This run uses the ASAP7 PDK with modified .lib files. The gates' delay, capacitance and power values were changed, so the results differ from those of the original ASAP7. The other PDK files (.lef, .gds, wire RC) are unchanged.

$ cat config.mk
export PLATFORM = asap7
export DESIGN_NAME = kcpsmx_ifu
export DESIGN_NICKNAME = d
export VERILOG_FILES = /design/src/rtl/kcpsmx3_inc.sv /design/src/rtl/kcpsmx_pc.sv /design/src/rtl/kcpsmx_ifu.sv
export SDC_FILE = /design/constraint.sdc
export NUM_CORES = 1
export LEC_CHECK = 0
export CORE_ASPECT_RATIO = 2
export CORE_MARGIN = 1.2
export CORE_UTILIZATION = 50
export CORNER = TC
export CTS_BUF_LIST = BUFx4_ASAP7_75t_R BUFx8_ASAP7_75t_R
export CTS_CLUSTER_DIAMETER = 30
export DETAILED_ROUTE_END_ITERATION = 10
export DONT_BUFFER_PORTS = 1
export GPL_ROUTABILITY_DRIVEN = 0
export PLACE_DENSITY = 0.81
export SYNTH_ARGS = -nofsm -noshare
export SYNTH_HDL_FRONTEND = slang
export SYNTH_HIERARCHICAL = 1
export SYNTH_MINIMUM_KEEP_SIZE = 0
export SYNTH_SLANG_ARGS = --single-unit
export TC_NLDM_LIB_FILES = /design/modified/asap7sc7p5t_AO_RVT_TT_nldm_211120.lib /design/modified/asap7sc7p5t_INVBUF_RVT_TT_nldm_220122.lib /design/modified/asap7sc7p5t_OA_RVT_TT_nldm_211120.lib /design/modified/asap7sc7p5t_SIMPLE_RVT_TT_nldm_211120.lib /design/modified/asap7sc7p5t_SEQ_RVT_TT_nldm_220123.lib
$ cat constraint.sdc
# times in ps, capacitances in fF
create_clock -name clk -period 320 [get_ports clk]
set_input_delay 32 -clock clk [delete_from_list [all_inputs] [get_ports clk]]
set_output_delay 32 -clock clk [all_outputs]
set_load 3 [all_outputs]
$ cat src/rtl/kcpsmx3_inc.sv
// Purpose : shared types and constants for the KCPSMx instruction-fetch slice.
// Latency : n/a (declarations only).
// Backpressure: n/a.
//
// Contents: program-memory geometry (CODE_DEPTH), the instruction word type,
// the reset/interrupt vectors, the bubble instruction, and the pc-select helper
// used by the pc register's priority mux.
package kcpsmx3_inc;

    localparam int CODE_DEPTH  = 10;
    localparam int INSTR_WIDTH = 18;

    typedef logic [INSTR_WIDTH-1:0] instr_t;
    typedef logic [CODE_DEPTH-1:0]  code_addr_t;

    localparam code_addr_t RESET_VECTOR     = 10'h000;
    localparam code_addr_t INTERRUPT_VECTOR = 10'h3FF;
    // All-zero word; decode treats it as a no-op, so bubbles are harmless.
    localparam instr_t     NOP_INSTR        = '0;

    // Source of the next pc value, in descending priority order.
    typedef enum logic [1:0] {
        PC_SEL_VECTOR   = 2'd0,
        PC_SEL_REDIRECT = 2'd1,
        PC_SEL_HOLD     = 2'd2,
        PC_SEL_INC      = 2'd3
    } pc_sel_e;

    // Interrupt beats redirect beats stall beats sequential advance.
    function automatic pc_sel_e pc_select(input logic stall,
                                          input logic redirect,
                                          input logic interrupt_take);
        pc_sel_e sel;
        if (interrupt_take) begin
            sel = PC_SEL_VECTOR;
        end else if (redirect) begin
            sel = PC_SEL_REDIRECT;
        end else if (stall) begin
            sel = PC_SEL_HOLD;
        end else begin
            sel = PC_SEL_INC;
        end
        return sel;
    endfunction

    // Sequential successor; wraps silently at the top of program memory.
    function automatic code_addr_t pc_increment(input code_addr_t pc);
        return pc + code_addr_t'(1);
    endfunction

endpackage

$ cat src/rtl/kcpsmx_pc.sv
// Purpose : program counter register with interrupt/redirect/stall priority mux.
// Latency : next value visible one clock after the controlling inputs.
// Backpressure: stall holds the pc unless a redirect or interrupt overrides it.
//
// Ports:
//   clk, reset        - clock and asynchronous active-high reset
//   stall             - hold the pc (ignored when redirect/interrupt_take)
//   redirect          - load redirect_address
//   redirect_address  - branch/call/return target
//   interrupt_take    - load INTERRUPT_VECTOR (highest priority)
//   pc                - current fetch address
module kcpsmx_pc
    import kcpsmx3_inc::*;
(
    input  logic                  clk,
    input  logic                  reset,
    input  logic                  stall,
    input  logic                  redirect,
    input  logic [CODE_DEPTH-1:0] redirect_address,
    input  logic                  interrupt_take,
    output logic [CODE_DEPTH-1:0] pc
);

    pc_sel_e                 pc_sel;
    logic [CODE_DEPTH-1:0]   pc_next;

    always_comb begin
        pc_sel  = pc_select(stall, redirect, interrupt_take);
        pc_next = pc;
        case (pc_sel)
            PC_SEL_VECTOR:   pc_next = INTERRUPT_VECTOR;
            PC_SEL_REDIRECT: pc_next = redirect_address;
            PC_SEL_HOLD:     pc_next = pc;
            PC_SEL_INC:      pc_next = pc_increment(pc);
            default:         pc_next = pc;
        endcase
    end

    always_ff @(posedge clk or posedge reset) begin
        if (reset) begin
            pc <= RESET_VECTOR;
        end else begin
            pc <= pc_next;
        end
    end

endmodule

$ cat src/rtl/kcpsmx_ifu.sv
// Purpose : instruction fetch unit; drives program memory and the IF/ID register.
// Latency : address issued in cycle n reaches id_* in cycle n+2; redirect costs 2 bubbles.
// Backpressure: stall freezes pc, fetch tracking and IF/ID and gates the memory read.
//
// Ports:
//   clk, reset        - clock and asynchronous active-high reset
//   code_address      - program-memory read address (the pc)
//   code_enable       - program-memory read enable; memory output holds when low
//   instruction_in    - program-memory data, valid one cycle after an enabled read
//   stall             - downstream cannot accept this cycle
//   redirect          - taken jump/call/return; redirect_address is the target
//   interrupt_take    - interrupt accepted; fetch restarts at INTERRUPT_VECTOR
//   id_instruction    - IF/ID instruction register
//   id_pc             - address of id_instruction
//   id_valid          - id_instruction is live (0 = bubble)
//   interrupt_return  - address to push on interrupt entry
module kcpsmx_ifu
    import kcpsmx3_inc::*;
(
    input  logic                  clk,
    input  logic                  reset,
    output logic [CODE_DEPTH-1:0] code_address,
    output logic                  code_enable,
    input  instr_t                instruction_in,
    input  logic                  stall,
    input  logic                  redirect,
    input  logic [CODE_DEPTH-1:0] redirect_address,
    input  logic                  interrupt_take,
    output instr_t                id_instruction,
    output logic [CODE_DEPTH-1:0] id_pc,
    output logic                  id_valid,
    output logic [CODE_DEPTH-1:0] interrupt_return
);

    logic [CODE_DEPTH-1:0] pc;
    logic [CODE_DEPTH-1:0] fetch_pc_q;     // address of the read whose data lands next cycle
    logic                  fetch_valid_q;  // that read is on the correct path
    logic                  kill;
    logic                  advance;
    logic [CODE_DEPTH-1:0] interrupt_return_next;

    kcpsmx_pc u_pc (
        .clk              (clk),
        .reset            (reset),
        .stall            (stall),
        .redirect         (redirect),
        .redirect_address (redirect_address),
        .interrupt_take   (interrupt_take),
        .pc               (pc)
    );

    // A kill discards both the in-flight read and the IF/ID contents, and it
    // overrides stall so the new path starts fetching immediately.
    assign kill    = redirect | interrupt_take;
    assign advance = !stall && !kill;

    assign code_address = pc;
    // The read issued during a kill cycle is on the wrong path; it is still
    // enabled (memory is idle otherwise) but fetch_valid_q marks it dead.
    assign code_enable  = !reset && (!stall || kill);

    // Return address is the oldest instruction that has not yet executed.
    // With a coincident redirect the branch target is where execution resumes.
    always_comb begin
        interrupt_return_next = interrupt_return;
        if (interrupt_take) begin
            if (redirect) begin
                interrupt_return_next = redirect_address;
            end else if (id_valid) begin
                interrupt_return_next = id_pc;
            end else if (fetch_valid_q) begin
                interrupt_return_next = fetch_pc_q;
            end else begin
                interrupt_return_next = pc;
            end
        end
    end

    always_ff @(posedge clk or posedge reset) begin
        if (reset) begin
            fetch_pc_q    <= RESET_VECTOR;
            fetch_valid_q <= 1'b0;
        end else if (kill) begin
            fetch_valid_q <= 1'b0;
        end else if (advance) begin
            fetch_pc_q    <= pc;
            fetch_valid_q <= 1'b1;
        end
    end

    // id_pc is left alone on a kill; it is only meaningful while id_valid.
    always_ff @(posedge clk or posedge reset) begin
        if (reset) begin
            id_instruction <= NOP_INSTR;
            id_pc          <= RESET_VECTOR;
            id_valid       <= 1'b0;
        end else if (kill) begin
            id_instruction <= NOP_INSTR;
            id_valid       <= 1'b0;
        end else if (advance) begin
            id_instruction <= instruction_in;
            id_pc          <= fetch_pc_q;
            id_valid       <= fetch_valid_q;
        end
    end

    always_ff @(posedge clk or posedge reset) begin
        if (reset) begin
            interrupt_return <= RESET_VECTOR;
        end else begin
            interrupt_return <= interrupt_return_next;
        end
    end

endmodule

$ cat asap7_excerpts/config.mk
# Excerpt of asap7/config.mk
# A value set with ?= is a default, which the design's own settings replace.
export DONT_USE_CELLS          = *x1p*_ASAP7* *xp*_ASAP7*
export DONT_USE_CELLS          += SDF* ICG*
export PLACE_DENSITY ?= 0.60
export MIN_ROUTING_LAYER       ?= M2
export MIN_CLK_ROUTING_LAYER   ?= M4
export MAX_ROUTING_LAYER       ?= M7
$ cat asap7_excerpts/tech.lef
# Excerpt of asap7/lef/asap7_tech_1x_201209.lef
LAYER M2
  TYPE ROUTING ;
  DIRECTION HORIZONTAL ;
  WIDTH 0.018 ;
  PITCH 0.045 0.036 ;
END M2
LAYER M3
  TYPE ROUTING ;
  DIRECTION VERTICAL ;
  PITCH 0.036 ;
  WIDTH 0.018 ;
END M3
LAYER M4
  TYPE ROUTING ;
  DIRECTION HORIZONTAL ;
  PITCH 0.048 ;
  WIDTH 0.024 ;
END M4
LAYER M5
  TYPE ROUTING ;
  DIRECTION VERTICAL ;
  PITCH 0.048 ;
  WIDTH 0.024 ;
END M5
LAYER M6
  TYPE ROUTING ;
  DIRECTION HORIZONTAL ;
  PITCH 0.064 ;
  WIDTH 0.032 ;
END M6
LAYER M7
  TYPE ROUTING ;
  DIRECTION VERTICAL ;
  PITCH 0.064 ;
  WIDTH 0.032 ;
  TYPE ROUTING ;
  DIRECTION VERTICAL ;
END M7
# Excerpt of asap7/lef/asap7sc7p5t_28_R_1x_220121a.lef
SITE asap7sc7p5t
  CLASS CORE ;
  SIZE 0.054 BY 0.270 ;
END asap7sc7p5t
$ cat asap7_excerpts/setRC.tcl
# Excerpt of asap7/setRC.tcl
# Resistance in kohm and capacitance in fF, per um of wire. Final timing uses extracted values instead.
set_layer_rc -layer M2 -resistance 4.62311E-02 -capacitance 1.84542E-01
set_layer_rc -layer M3 -resistance 3.63251E-02 -capacitance 1.53955E-01
set_layer_rc -layer M4 -resistance 2.03083E-02 -capacitance 1.89434E-01
set_layer_rc -layer M5 -resistance 1.93005E-02 -capacitance 1.71593E-01
set_layer_rc -layer M6 -resistance 1.18619E-02 -capacitance 1.76146E-01
set_layer_rc -layer M7 -resistance 1.25311E-02 -capacitance 1.47030E-01
set_wire_rc -signal -resistance 3.23151E-02 -capacitance 1.73323E-01
set_wire_rc -clock -resistance 5.13971E-02 -capacitance 1.44549E-01
$ cat asap7_excerpts/modified/cells.lib
/* Modified .lib (not the original ASAP7 values) */
/* An excerpt, not the whole library; the values are the modified ones that the flow read. It holds,
   for a selection of cell families, the type with the most total area after synthesis of the first
   run. Some cells of the worst setup path after layout of the first run are included. Delay tables
   are given for some arcs of that path, cut to the rows and columns near its slews and loads. Where
   several tables fit an arc's edges, the slowest sets its delay; tables that set no delay on this
   path are left out. The other tables are samples, cut to their first index points. Units and
   nominal conditions, the same in each file, are given once. Everything else is left out. */
/* /design/modified/asap7sc7p5t_AO_RVT_TT_nldm_211120.lib (modified) */
library (asap7sc7p5t_AO_RVT_TT_nldm_211120) {
  delay_model : table_lookup;
  capacitive_load_unit (1,ff);
  leakage_power_unit : "1pW";
  time_unit : "1ps";
  voltage_unit : "1V";
  nom_voltage : 0.7;
  lu_table_template (delay_template_7x7_x1) {
    variable_1 : input_net_transition;
    variable_2 : total_output_net_capacitance;
  }
  cell (AO21x2_ASAP7_75t_R) {
    area : 0.10206;
    pin (Y) {
      direction : output;
      function : "(A1 * A2) + (B)";
      timing () {
        related_pin : "A2";
        timing_sense : positive_unate;
        timing_type : combinational;
        cell_rise (delay_template_7x7_x1) {
          index_1 ("10, 20, 40");
          index_2 ("1.44, 2.88, 5.76");
          values ( \
            "29.0644, 33.9316, 42.3856", \
            "33.0835, 38.0239, 46.4518", \
            "40.2052, 45.1394, 53.6267" \
          );
        }
      }
    }
    pin (A1) {
      direction : input;
      capacitance : 0.517395;
    }
    pin (A2) {
      direction : input;
      capacitance : 0.531774;
    }
    pin (B) {
      direction : input;
      capacitance : 0.532375;
    }
  }
  cell (AO22x1_ASAP7_75t_R) {
    area : 0.13122;
    leakage_power () {
      value : 67.9985;
    }
    pin (Y) {
      direction : output;
      function : "(A1 * A2) + (B1 * B2)";
    }
    pin (A1) {
      direction : input;
      capacitance : 0.347156;
    }
    pin (A2) {
      direction : input;
      capacitance : 0.379976;
    }
    pin (B1) {
      direction : input;
      capacitance : 0.369147;
    }
    pin (B2) {
      direction : input;
      capacitance : 0.393801;
    }
  }
}
/* /design/modified/asap7sc7p5t_INVBUF_RVT_TT_nldm_220122.lib (modified) */
library (asap7sc7p5t_INVBUF_RVT_TT_nldm_211120) {
  lu_table_template (delay_template_7x7_x1) {
    variable_1 : input_net_transition;
    variable_2 : total_output_net_capacitance;
  }
  power_lut_template (power_template_7x7_x1) {
    variable_1 : input_transition_time;
    variable_2 : total_output_net_capacitance;
  }
  cell (BUFx2_ASAP7_75t_R) {
    area : 0.0729;
    leakage_power () {
      value : 87.3126;
    }
    pin (Y) {
      direction : output;
      function : "A";
      timing () {
        related_pin : "A";
        timing_sense : positive_unate;
        timing_type : combinational;
        cell_rise (delay_template_7x7_x1) {
          index_1 ("5, 10");
          index_2 ("1.44, 2.88, 5.76");
          values ( \
            "21.5953, 25.8233, 33.4423", \
            "23.8621, 28.0014, 35.7599" \
          );
        }
      }
    }
    pin (A) {
      direction : input;
      capacitance : 0.475508;
    }
  }
  cell (INVx1_ASAP7_75t_R) {
    area : 0.04374;
    leakage_power () {
      value : 30.6953;
    }
    pin (Y) {
      direction : output;
      function : "!A";
      timing () {
        related_pin : "A";
        timing_sense : negative_unate;
        timing_type : combinational;
        cell_rise (delay_template_7x7_x1) {
          index_1 ("5, 10, 20");
          index_2 ("0.72, 1.44, 2.88");
          values ( \
            "6.97622, 9.93966, 15.7313", \
            "8.78635, 11.7321, 17.486", \
            "11.7091, 15.4213, 21.3762" \
          );
        }
      }
      internal_power () {
        related_pin : "A";
        rise_power (power_template_7x7_x1) {
          index_1 ("5, 10, 20");
          index_2 ("0.72, 1.44, 2.88");
          values ( \
            "0.122792, 0.126005, 0.128175", \
            "0.117399, 0.12043, 0.121359", \
            "0.115509, 0.117425, 0.121233" \
          );
        }
      }
    }
    pin (A) {
      direction : input;
      capacitance : 0.793508;
    }
  }
}
/* /design/modified/asap7sc7p5t_OA_RVT_TT_nldm_211120.lib (modified) */
library (asap7sc7p5t_OA_RVT_TT_nldm_211120) {
  lu_table_template (delay_template_7x7_x1) {
    variable_1 : input_net_transition;
    variable_2 : total_output_net_capacitance;
  }
  power_lut_template (power_template_7x7_x1) {
    variable_1 : input_transition_time;
    variable_2 : total_output_net_capacitance;
  }
  cell (OA21x2_ASAP7_75t_R) {
    area : 0.10206;
    leakage_power () {
      value : 112.028;
    }
    pin (Y) {
      direction : output;
      function : "(A1 * B) + (A2 * B)";
      timing () {
        related_pin : "A1";
        timing_sense : positive_unate;
        timing_type : combinational;
        cell_rise (delay_template_7x7_x1) {
          index_1 ("5, 10");
          index_2 ("1.44, 2.88");
          values ( \
            "25.8729, 30.3966", \
            "27.7385, 32.2591" \
          );
        }
      }
      internal_power () {
        related_pin : "B";
        when : "(!A1 * A2)";
        rise_power (power_template_7x7_x1) {
          index_1 ("5, 10");
          index_2 ("1.44, 2.88, 5.76");
          values ( \
            "0.135589, 0.142142, 0.148789", \
            "0.132699, 0.139053, 0.145871" \
          );
        }
      }
    }
    pin (A1) {
      direction : input;
      capacitance : 0.582418;
    }
    pin (A2) {
      direction : input;
      capacitance : 0.614136;
    }
    pin (B) {
      direction : input;
      capacitance : 0.601287;
    }
  }
}
/* /design/modified/asap7sc7p5t_SIMPLE_RVT_TT_nldm_211120.lib (modified) */
library (asap7sc7p5t_SIMPLE_RVT_TT_nldm_211120) {
  lu_table_template (delay_template_7x7_x1) {
    variable_1 : input_net_transition;
    variable_2 : total_output_net_capacitance;
  }
  cell (AND2x2_ASAP7_75t_R) {
    area : 0.08748;
    leakage_power () {
      value : 86.8759;
    }
    pin (Y) {
      direction : output;
      function : "(A * B)";
      timing () {
        related_pin : "A";
        timing_sense : positive_unate;
        timing_type : combinational;
        cell_rise (delay_template_7x7_x1) {
          index_1 ("5, 10");
          index_2 ("1.44, 2.88, 5.76");
          values ( \
            "24.7232, 29.2821, 37.2029", \
            "26.2643, 30.8095, 38.7608" \
          );
        }
      }
    }
    pin (A) {
      direction : input;
      capacitance : 0.434993;
    }
    pin (B) {
      direction : input;
      capacitance : 0.47369;
    }
  }
  cell (NAND2x1_ASAP7_75t_R) {
    area : 0.08748;
    leakage_power () {
      value : 92.1479;
    }
    pin (Y) {
      direction : output;
      function : "(!A) + (!B)";
      timing () {
        related_pin : "A";
        timing_sense : negative_unate;
        timing_type : combinational;
        cell_rise (delay_template_7x7_x1) {
          index_1 ("5, 10");
          index_2 ("0.72, 1.44");
          values ( \
            "16.9147, 21.7463", \
            "19.7108, 24.701" \
          );
        }
      }
    }
    pin (A) {
      direction : input;
      capacitance : 1.23773;
    }
    pin (B) {
      direction : input;
      capacitance : 1.23791;
    }
  }
  cell (NOR2x1_ASAP7_75t_R) {
    area : 0.08748;
    leakage_power () {
      value : 77.139;
    }
    pin (Y) {
      direction : output;
      function : "(!A * !B)";
      timing () {
        related_pin : "A";
        timing_sense : negative_unate;
        timing_type : combinational;
        cell_rise (delay_template_7x7_x1) {
          index_1 ("5, 10, 20");
          index_2 ("0.72, 1.44");
          values ( \
            "14.1491, 18.4264", \
            "16.4414, 20.7524", \
            "20.0809, 24.8779" \
          );
        }
      }
    }
    pin (A) {
      direction : input;
      capacitance : 0.89121;
    }
    pin (B) {
      direction : input;
      capacitance : 0.90529;
    }
  }
  cell (OR3x1_ASAP7_75t_R) {
    area : 0.08748;
    leakage_power () {
      value : 63.2234;
    }
    pin (Y) {
      direction : output;
      function : "(A) + (B) + (C)";
    }
    pin (A) {
      direction : input;
      capacitance : 0.65066;
    }
    pin (B) {
      direction : input;
      capacitance : 0.608368;
    }
    pin (C) {
      direction : input;
      capacitance : 0.608683;
    }
  }
  cell (OR5x1_ASAP7_75t_R) {
    area : 0.11664;
    pin (Y) {
      direction : output;
      function : "(A) + (B) + (C) + (D) + (E)";
      timing () {
        related_pin : "A";
        timing_sense : positive_unate;
        timing_type : combinational;
        cell_fall (delay_template_7x7_x1) {
          index_1 ("20, 40, 80");
          index_2 ("0.72, 1.44, 2.88");
          values ( \
            "69.0192, 76.9244, 89.5564", \
            "78.4122, 86.0216, 98.6119", \
            "94.0952, 102.173, 115.03" \
          );
        }
      }
      timing () {
        related_pin : "E";
        timing_sense : positive_unate;
        timing_type : combinational;
        cell_fall (delay_template_7x7_x1) {
          index_1 ("10, 20, 40");
          index_2 ("1.44, 2.88, 5.76, 11.52");
          values ( \
            "88.8287, 101.506, 122.145, 157.836", \
            "92.1172, 104.784, 125.419, 161.144", \
            "97.7622, 110.411, 131.044, 166.755" \
          );
        }
      }
    }
    pin (A) {
      direction : input;
      capacitance : 0.568327;
    }
    pin (B) {
      direction : input;
      capacitance : 0.516634;
    }
    pin (C) {
      direction : input;
      capacitance : 0.514807;
    }
    pin (D) {
      direction : input;
      capacitance : 0.5155;
    }
    pin (E) {
      direction : input;
      capacitance : 0.556538;
    }
  }
  cell (TIEHIx1_ASAP7_75t_R) {
    area : 0.04374;
    leakage_power () {
      value : 0.552405;
    }
    pin (H) {
      direction : output;
      function : "1";
    }
  }
  cell (XNOR2x2_ASAP7_75t_R) {
    area : 0.16038;
    leakage_power () {
      value : 205.787;
    }
    pin (Y) {
      direction : output;
      function : "(A * B) + (!A * !B)";
      timing () {
        related_pin : "B";
        timing_sense : negative_unate;
        timing_type : combinational;
        when : "!A";
        cell_rise (delay_template_7x7_x1) {
          index_1 ("20, 40");
          index_2 ("1.44, 2.88");
          values ( \
            "34.0311, 37.4685", \
            "39.1758, 42.61" \
          );
        }
      }
    }
    pin (A) {
      direction : input;
      capacitance : 1.21582;
    }
    pin (B) {
      direction : input;
      capacitance : 1.17544;
    }
  }
}
/* /design/modified/asap7sc7p5t_SEQ_RVT_TT_nldm_220123.lib (modified) */
library (asap7sc7p5t_SEQ_RVT_TT_nldm_220123) {
  lu_table_template (delay_template_7x7) {
    variable_1 : input_net_transition;
    variable_2 : total_output_net_capacitance;
  }
  power_lut_template (passive_power_template_7x1) {
    variable_1 : input_transition_time;
  }
  cell (DFFASRHQNx1_ASAP7_75t_R) {
    area : 0.37908;
    leakage_power () {
      value : 216.416;
    }
    pin (QN) {
      direction : output;
      function : "IQN";
      timing () {
        related_pin : "CLK";
        timing_sense : non_unate;
        timing_type : rising_edge;
        cell_fall (delay_template_7x7) {
          index_1 ("20, 40");
          index_2 ("1.44, 2.88");
          values ( \
            "64.4812, 73.7523", \
            "70.2595, 79.5334" \
          );
        }
      }
    }
    pin (CLK) {
      direction : input;
      capacitance : 0.472157;
      internal_power () {
        when : "(!D * !RESETN * !SETN * !QN)";
        rise_power (passive_power_template_7x1) {
          index_1 ("5, 10, 20");
          values ( \
            "0.210941, 0.208645, 0.20479" \
          );
        }
      }
    }
    pin (D) {
      direction : input;
      capacitance : 0.572913;
    }
    pin (RESETN) {
      direction : input;
      capacitance : 0.754586;
    }
    pin (SETN) {
      direction : input;
      capacitance : 1.10104;
    }
    ff (IQN,IQNN) {
      clear : "!SETN";
      clocked_on : "CLK";
      next_state : "!D";
      preset : "!RESETN";
    }
  }
}
Results with the modified .lib:
# The excerpt's cells in the synthesized netlist of the first run
# synth_cell_usage
lib_cell	count	total_area_um2
DFFASRHQNx1	60	22.745
OA21x2	30	3.062
INVx1	68	2.974
NAND2x1	34	2.974
AO22x1	19	2.493
OR3x1	15	1.312
BUFx2	17	1.239
AND2x2	12	1.050
XNOR2x2	6	0.962
OR5x1	2	0.233
NOR2x1	2	0.175
AO21x2	1	0.102
TIEHIx1	2	0.087
other types (13)	56	6.415
all cells	324	45.825

# Slew, load and delay along the final worst setup path of the first run
# Loads are pin plus wire capacitance. Wire resistance can move a delay away from a plain table lookup.
# layout_launch
path_kind	register to register
launch_clk_at_ps	78.3
# layout_arcs
lib_cell	arc	edges	wire_delay_in_ps	input_slew_ps	fanout	load_fF	cell_delay_ps
DFFASRHQNx1	CLK->QN	rise->fall	0.0	26.4	2	1.69	67.9
OR5x1	E->Y	fall->fall	0.2	30.5	4	3.97	115.1
OR5x1	A->Y	fall->fall	0.8	70.5	1	1.35	97.3
XNOR2x2	B->Y	fall->rise	0.1	37.7	1	0.75	36.9
AO21x2	A2->Y	rise->rise	0.1	11.1	1	0.78	27.2
# layout_capture
t_arrival_ps	424.1
required_ps	380.1
path_slack_ps	-44.0

Results with the modified .lib:
==> results of run 1 <==
per-stage QoR:
step | total power [mW] | instance area (µm²)
after floorplan | 0.2883 | 48.36
after global placement | 0.2981 | 50.72
after detailed placement | 0.3001 | 50.72
after CTS | 0.4698 | 57.69
after global routing | 0.4901 | 58.64
final | 0.4738 | 58.64
cell usage after synthesis (all sizes together) (5+ instances only):
| cell | number | area share, % |
|---|---|---|
| AND2 | 12 | 2.3 |
| AO21 | 12 | 2.3 |
| AO22 | 19 | 5.4 |
| BUF | 21 | 3.6 |
| DFFASRHQN | 60 | 50 |
| INV | 68 | 6.5 |
| NAND2 | 34 | 6.5 |
| OA21 | 30 | 6.7 |
| OA211 | 12 | 3.1 |
| OAI22 | 10 | 3.2 |
| OR2 | 5 | 0.95 |
| OR3 | 15 | 2.9 |
| XNOR2 | 6 | 2.1 |
flip-flops by register name, summed over array words and instances, names as in the netlist:
| register | cells |
|---|---|
| interrupt_return | 10 |
| id_instruction | 18 |
| u_pc/pc | 10 |
| id_valid | 1 |
| id_pc | 10 |
| fetch_valid_q | 1 |
| fetch_pc_q | 10 |
worst max-delay path, cell delays in order, from the launching register on:
cell         delay, ps
DFFASRHQNx1         68
OR5x1              115
OR5x1               97
XNOR2x2             37
AO21x2              27
per-layer routing:
metal / vias to the layer above / routed length [µm] / global-route usage, %
M1: 1296 / - / -
M2: 1903 / 327 / 16.37
M3: 303 / 574 / 20.55
M4: 50 / 116 / 3.439
M5: 0 / 50 / 2.906
M6: 0 / 0 / 0
M7: - / 0 / 0
path summary, 6_finish.rpt:
check / startpoint / endpoint / slack, ps / cells after the start
worst max-delay path: u_pc/pc[2] / u_pc/pc[8] / -44 / 4
worst min-delay path: redirect / u_pc/pc[5] / -34 / 2
worst max register to register: u_pc/pc[2] / u_pc/pc[8] / -44 / 4
worst min register to register: u_pc/pc[6] / u_pc/pc[6] / 83 / 1
max in group asynchronous: reset / fetch_pc_q[0] / 235 / 3
min in group asynchronous: reset / u_pc/pc[7] / 16 / 4
area by class of cell:
type,instances,area share [%]
clock buffers,10,1.740
clock inverters,6,0.5719
inverters,68,5.097
multi-input cells,173,31.33
flip-flops and latches,60,38.79
well taps,98,4.873
tie cells,60,4.475
repair buffers,103,13.13
what timing repair did:
item | CTS | global route
cloned | 0 | 0
endpoints found under the hold margin | 99 | 16
setup buffers | 0 | 0
endpoints found under the setup margin | 5 | 6
hold buffers | 77 | 13
pin swaps | 2 | 1
logic make-up (layout without fill, tap and decap cells):
logic type / after synthesis / after routing / share of synthesized area, %
AO/OA/AOI/OAI: 91 / 91 / 23.10
buffers and inverters: 89 / 187 / 10.09
AND/OR/NAND/NOR: 76 / 76 / 14.89
flip-flops: 60 / 60 / 49.63
XOR/XNOR: 6 / 6 / 2.100
other: 2 / 60 / 0.1909
report_power, final:
group	switching, mW	total [mW]	internal, mW
clock network	0.0815	0.152	0.0709
registers	0.0204	0.182	0.162
logic	0.0775	0.139	0.0616
==> flow_summary.json, run 1 <==
{
  "drt-pass1-iter-count": 4,
  "root_buffer": "BUFx4",
  "drive_gt1_share_pct": 38.54,
  "finalSetupViolations": 6,
  "finalCritPeriodShare_pct": 113.8,
  "final_cell_mix": "90 x BUFx2, 68 x INVx1, 60 x DFFASRHQNx1, 60 x TIEHIx1, 34 x NAND2x1",
  "cap_violations": 0,
  "hold_ws_ps": -33.59,
  "wl_mm": 1.068,
  "die_height_um": 15.94,
  "endpoint_kind": "flop",
  "place_ws_ps": -29.11,
  "ant_nets": 0,
  "drc": 0,
  "netlist_instances": 324,
  "coreArea_um2": 88.59,
  "final_common_cell": "BUFx2",
  "synth-main-ff-cell": "DFFASRHQNx1",
  "syn_avg_cell_area_um2": 0.1414,
  "io_buffers": 0,
  "drv_slew": 0,
  "final_util_pct": 66.19,
  "worstSetupPathType": "flop to flop",
  "cts-buffers-inserted": 9,
  "cts_tree": "done",
  "insertion_delay_ps": 78,
  "gr-usage-all-layers_pct": 8.952,
  "layout_min_cycle_time_ps": 364.0,
  "rsz0062_at_grt": "true",
  "ioPinCount": 83,
  "crit_fanout": 4,
  "overflow": 0,
  "power.leakage_nw": 26.48,
  "vias": 3552,
  "start_util_pct": 51.73,
  "cts_sinks": 60,
  "final_cells": 578,
  "hold_viol_final": 3,
  "areaGrowthSynthToFinish_pct": 27.97,
  "crit_path_start_kind": "flop",
  "yosysUniqueCellTypes": 26,
  "ys_seq_area_share_pct": 49.63,
  "grt_first_pass_wirelength_mm": 1.658,
  "fmax_mhz": 2747,
  "worst_ep_arrival_time_ps": 424,
  "die_area_um2": 146.1,
  "drtIter0Drc": 43,
  "die_w_um": 9.169,
  "worst_ep_required_time_ps": 380,
  "grt_pass1_vias": 3290,
  "num_rows": 49,
  "multi_input_comb_area_um2": 18.37,
  "cts_repair_resize_count": 0,
  "register_area_um2": 22.74,
  "syn_area_um2": 45.83,
  "max-clock-path-buffers": 2,
  "ys_warn_count": 33,
  "async_flop_share_pct": 100.0,
  "vias_per_cell": 6.145,
  "cts-htree-levels": 3,
  "dp.final_hpwl_um": 718.5,
  "synth-seq-cells": 60,
  "power_density_nw_per_um2": 8079,
  "grt_max_degree": 51,
  "num_antenna_cells": 0,
  "maxSlewHeadroom_pct": 30.17,
  "ir_drop_mv": 2.338,
  "dp.cells": 472,
  "fillerInstances": 434,
  "worst_slack_ps": -44.01,
  "hold_class": "input port to flop",
  "fin_worst_skew_ps": 4.948,
  "tightest_slew_ps": 223.5,
  "nNetsFinal": 508,
  "wl_per_cell_um": 1.848,
  "tns_ps": -175.8,
  "outcome": "finished, violations left",
  "clkTransAtPathRegs_ps": 26,
  "violations": "hold timing, setup timing"
}
No activity file was read; power rests on OpenSTA's default activity.
==> inputs of run 2 (changes only) <==
ABC_AREA = 1   (was unset)
Results with the modified .lib:
==> run 2 against run 1 <==
The run now ends clean. Total power up 5.6%. Clock power about the same. Synthesized cell count up 16%. Die area up 8.8%. Maximum frequency up 16%. Sequential share of layout area down 2.7 points. Largest cell class unchanged.
==> flow_summary.json, run 2 <==
{
  "yosysTopAreaCell": "DFFASRHQNx1",
  "finalSetupViolations": 0,
  "cap_violations": 0,
  "wl_per_cell_um": 1.844,
  "layout_min_cycle_time_ps": 312.9,
  "fmax_mhz": 3196,
  "dp.final_hpwl_um": 845.2,
  "min_from": "redirect_address[2]",
  "drv_slew": 0,
  "async_flop_share_pct": 100.0,
  "finalPower_mw": 0.5001,
  "coreArea_um2": 99.32,
  "hold_viol_final": 0,
  "final_common_cell": "INVx1",
  "seqPwrFrac_pct": 37.4,
  "die_w_um": 9.535,
  "p_sw_share_pct": 43.37,
  "cpPeakStageDelay_ps": 82,
  "ys_warn_count": 33,
  "cts-htree-levels": 3,
  "grt_max_degree": 51,
  "grt_pass1_vias": 3744,
  "combPwrFrac_pct": 32.0,
  "vias_per_cell": 6.091,
  "largest_register_ffs": 18,
  "grt_first_pass_wirelength_mm": 1.831,
  "die_area_um2": 158.9,
  "max-clock-path-buffers": 2,
  "critical_path_buf_inv_count": 1,
  "syn_avg_cell_area_um2": 0.1358,
  "hold_class": "input port to flop",
  "cts-buffers-inserted": 9,
  "start_util_pct": 51.26,
  "cts_tree": "done",
  "synth-main-ff-cell": "DFFASRHQNx1",
  "drive_gt1_share_pct": 24.57,
  "intPower_mw": 0.2832,
  "root_buffer": "BUFx4",
  "largest_register": "id_instruction",
  "ys_seq_area_share_pct": 44.67,
  "synth-seq-cells": 60,
  "worst_ep_required_time_ps": 381,
  "insertion_delay_ps": 79,
  "drtIter0Drc": 57,
  "ir_drop_mv": 2.268,
  "io_buffers": 0,
  "synth_area_leaders": "DFFASRHQNx1 45%, OAI21x1 13%, INVx1 8.3%",
  "overflow": 0,
  "final_cell_mix": "96 x INVx1, 91 x BUFx2, 60 x DFFASRHQNx1, 60 x TIEHIx1, 55 x OAI21x1",
  "worst_ep_arrival_time_ps": 374,
  "worstSetupPathType": "flop to flop",
  "num_rows": 52,
  "crit_path_start_kind": "flop",
  "clkTransAtPathRegs_ps": 26,
  "synth_common_cells": "97 x INVx1, 60 x DFFASRHQNx1, 55 x OAI21x1",
  "fin_worst_skew_ps": 5.467,
  "ioPinCount": 83,
  "num_antenna_cells": 0,
  "ant_nets": 0,
  "crit_fanout": 6,
  "syn_area_um2": 50.91,
  "switchingPower_mw": 0.2169,
  "nNetsFinal": 553,
  "wl_mm": 1.160,
  "drc": 0,
  "synth_top_area_share_pct": 44.67,
  "netlist_instances": 375,
  "die_height_um": 16.67,
  "power.leakage_nw": 26.53,
  "crit_path_top_delay_cell": "DFFASRHQNx1",
  "yosysUniqueCellTypes": 27,
  "vias": 3831,
  "pwr-share-clk_pct": 30.6,
  "cp_top_family": "simple AND/OR/NAND/NOR gates",
  "reg2reg_from": "u_pc/pc[1]",
  "outcome": "completed",
  "yosysMostFrequentCell": "INVx1",
  "rsz0062_at_grt": "false",
  "maxSlewHeadroom_pct": 26.86,
  "drt-pass1-iter-count": 4,
  "endpoint_kind": "flop",
  "areaGrowthSynthToFinish_pct": 23.88,
  "cts_sinks": 60,
  "tns_ps": 0,
  "gr-usage-all-layers_pct": 9.282,
  "finalCritPeriodShare_pct": 97.78,
  "power_density_nw_per_um2": 7930,
  "path_cells": "NOR2x2, AND3x1, XOR2x1, NAND2x1, AOI21x1, BUFx2",
  "startpoint": "u_pc/pc[1]",
  "tightest_slew_ps": 234.1
}
==> run 2: final cells by class <==
class | instances | area, µm²
repair buffers | 99 | 7.509
well taps | 104 | 3.033
fillers | 546 | 36.25
clock buffers | 9 | 0.9185
clock inverters | 7 | 0.4374
flip-flops and latches | 60 | 22.74
inverters | 98 | 4.359
tie cells | 60 | 2.624
multi-input cells | 192 | 21.45
==> run 2: metal layers <==
metal	vias up	wire (µm)	track usage (%)
M7	-	0	0
M6	0	0	0
M5	0	65	3.930
M4	74	86	2.616
M3	257	682	21.83
M2	2085	325	16.14
M1	1415	-	-
==> run 2: worst paths after layout <==
check	slack (ps)	to	cells past startpoint
worst max-delay path	7	u_pc/pc[6]	6
worst min-delay path	9	interrupt_return[2]	4
worst max register to register	7	u_pc/pc[6]	6
worst min register to register	63	id_pc[5]	1
max in group asynchronous	236	interrupt_return[2]	3
min in group asynchronous	12	u_pc/pc[7]	4
==> run 2: per-stage QoR <==
| step | hold slack (ps) | setup WS, ps | instance area (µm²) | util (%) | instances |
|---|---|---|---|---|---|
| after detailed placement | 38.10 | 34.11 | 55.08 | 55.46 | 522 |
| after global placement | 38.14 | 37.26 | 55.08 | 55.46 | 522 |
| after global routing | 5.730 | 2.121 | 63.07 | 63.51 | 629 |
| final | 8.859 | 7.112 | 63.07 | 63.51 | 629 |
| after CTS | 0.06499 | 10.34 | 62.93 | 63.36 | 627 |
| after floorplan | 31.66 | 57.48 | 53.45 | - | 433 |
==> run 2: worst reg2reg max path: stages, from the launching register on <==
cell         delay, ps
DFFASRHQNx1         82
NOR2x2              34
AND3x1              73
XOR2x1              39
NAND2x1             20
AOI21x1             20
BUFx2               28
==> run 2: timing repair <==
action | in CTS | in global routing
gates resized for setup | 0 | 0
hold buffers | 89 | 2
setup buffers | 0 | 0
setup endpoints to repair | 0 | 0
endpoints found under the hold margin | 99 | 2
==> run 2: power groups by stage <==
stage | sequential [mW] | combinational [mW] | clock, mW
2_1_floorplan | 0.187 | 0.128 | 0
3_3_place_gp | 0.191 | 0.131 | 0
3_5_place_dp | 0.192 | 0.133 | 0
4_1_cts | 0.187 | 0.159 | 0.155
5_1_grt | 0.189 | 0.168 | 0.163
6_report | 0.187 | 0.160 | 0.153
==> run 2: logic make-up (layout without fill, tap and decap cells) <==
logic type / count (synthesis) / count (layout) / share of synthesized area (%)
AOI/OAI and AO/OA: 141 / 141 / 32.42
xor gates and xnor gates: 1 / 1 / 0.3436
buffers and inverters: 121 / 213 / 13.03
DFF: 60 / 60 / 44.67
other: 2 / 60 / 0.1718
and+or+nand+nor: 50 / 50 / 9.364
==> inputs of run 3 (changes only) <==
CORE_MARGIN = 2.5   (was 1.2)
CORE_UTILIZATION = 49   (was 50)
PLACE_DENSITY = 0.8   (was 0.81)
Results with the modified .lib:
==> run 3 against run 2 <==
Via count grew 3.1%. Hold slack lost 5.7 ps. Cell count grew 1.7%. Combinational power grew 4%. First-iteration DRC count grew 98%. Clock skew shrank 0.35 ps. Setup slack gained 21 ps. Wire length grew 17%. Sequential share of layout area shrank 0.44 points. Global-route usage shrank 2.3 points. Critical path type is now flop to primary output. Largest power group unchanged. Highest routed layer unchanged.
==> flow_summary.json, run 3 (synthesized netlist as in run 2, its figures left out) <==
{
  "outcome": "completed",
  "largest_register_ffs": 18,
  "hold_class": "input port to flop",
  "crit_path_start_kind": "flop",
  "final_cells": 640,
  "tightest_slew_ps": 240.6,
  "drc": 0,
  "fin_worst_skew_ps": 5.116,
  "finalSetupViolations": 0,
  "worstSetupPathType": "flop to primary output",
  "grt_max_degree": 51,
  "tns_ps": 0,
  "num_rows": 52,
  "cts_sinks": 60,
  "cp_top_family": "buffers and inverters",
  "path_cells": "INVx1, BUFx3",
  "start_util_pct": 50.87,
  "drive_gt1_share_pct": 26.12,
  "grt_pass1_vias": 3898,
  "vias": 3950,
  "max-clock-path-buffers": 2,
  "worst_ep_arrival_time_ps": 260,
  "fillerInstances": 517,
  "hold_viol_final": 0,
  "drv_slew": 0,
  "fmax_mhz": 3426,
  "cpPeakStageDelay_ps": 66,
  "endpoint_kind": "primary output",
  "drtIter0Drc": 113,
  "register_area_um2": 22.74,
  "critical_path_buf_inv_count": 2,
  "power.leakage_nw": 26.94,
  "clkTransAtPathRegs_ps": 26,
  "largest_register": "id_instruction",
  "cts-htree-levels": 3,
  "ioPinCount": 83,
  "layout_min_cycle_time_ps": 291.9,
  "areaGrowthSynthToFinish_pct": 25.43,
  "cts_tree": "done",
  "drt-pass1-iter-count": 3,
  "grt_first_pass_wirelength_mm": 2.112,
  "overflow": 0,
  "final_common_cell": "BUFx2",
  "power_density_nw_per_um2": 7948,
  "cap_violations": 0,
  "coreArea_um2": 100.1,
  "cts-buffers-inserted": 9,
  "finalCritPeriodShare_pct": 91.21,
  "crit_path_top_delay_cell": "DFFASRHQNx1",
  "maxSlewHeadroom_pct": 24.82,
  "rsz0062_at_grt": "false",
  "wl_mm": 1.359,
  "final_cell_mix": "103 x BUFx2, 96 x INVx1, 60 x DFFASRHQNx1, 60 x TIEHIx1, 55 x OAI21x1",
  "crit_fanout": 11,
  "die_height_um": 19.41,
  "dp.final_hpwl_um": 987.6,
  "ir_drop_mv": 2.472,
  "multi_input_comb_area_um2": 21.45,
  "gr-usage-all-layers_pct": 7.016,
  "vias_per_cell": 6.172,
  "ant_nets": 0,
  "worst_ep_required_time_ps": 288,
  "insertion_delay_ps": 78,
  "wl_per_cell_um": 2.123,
  "die_w_um": 12.21,
  "num_antenna_cells": 0,
  "die_area_um2": 237.0,
  "dp.cells": 522,
  "root_buffer": "BUFx4",
  "nNetsFinal": 565,
  "io_buffers": 0
}
==> run 3: path summary, 6_finish.rpt <==
check / startpoint / endpoint / slack [ps] / depth (start not counted)
min: interrupt_take / u_pc/pc[6] / 3 / 3
min in group asynchronous: reset / u_pc/pc[7] / 12 / 4
max: id_valid / id_valid / 28 / 2
max reg2reg: u_pc/pc[1] / u_pc/pc[9] / 30 / 6
max in group asynchronous: reset / interrupt_return[4] / 230 / 3
min reg2reg: fetch_pc_q[4] / id_pc[4] / 62 / 1
==> run 3: cell type report <==
| cell class | instances | area share (%) |
|---|---|---|
| Tie cell | 60 | 4.110 |
| Inverter | 98 | 6.826 |
| Clock inverter | 5 | 0.4795 |
| Tap cell | 104 | 4.749 |
| Sequential cell | 60 | 35.62 |
| Multi-Input combinational cell | 192 | 33.58 |
| Timing Repair Buffer | 111 | 13.04 |
| Clock buffer | 10 | 1.598 |
==> run 3: worst min-delay path: cells and delay by family <==
kind            cells  cell delay (ps)
simple gates        2               49
compound gates      1               14
==> run 3: stage by stage <==
step	setup slack [ps]	power [mW]	instance area, µm²	hold WS [ps]	util [%]
final	28.14	0.5075	63.86	3.115	63.81
after global placement	36.94	0.3236	55.02	37.22	54.98
after CTS	25.34	0.5078	63.71	0.1302	63.67
after floorplan	57.48	0.3155	53.45	31.66	-
after global routing	14.95	0.5256	63.86	1.721	63.81
after detailed placement	34.60	0.3269	55.02	37.54	54.98
==> run 3: metal layers <==
metal,wire [µm],vias to the layer above,global-route usage (%)
M1,-,1437,-
M2,344,2146,10.98
M3,791,292,16.76
M4,128,75,2.618
M5,95,0,3.294
M6,0,0,0
M7,0,-,0
==> run 3: power breakdown <==
group	internal (mW)	leakage [nW]	switching [mW]
Clock	0.0711	0.933	0.0823
Combinational	0.0615	18.4	0.105
Sequential	0.159	7.63	0.0282
Total	0.292	26.9	0.216
==> run 3: repair_timing <==
action / 4_1_cts / 5_1_grt
setup buffers: 0 / 0
resized for setup: 0 / 0
hold buffers: 101 / 2
hold endpoints to repair: 99 / 2
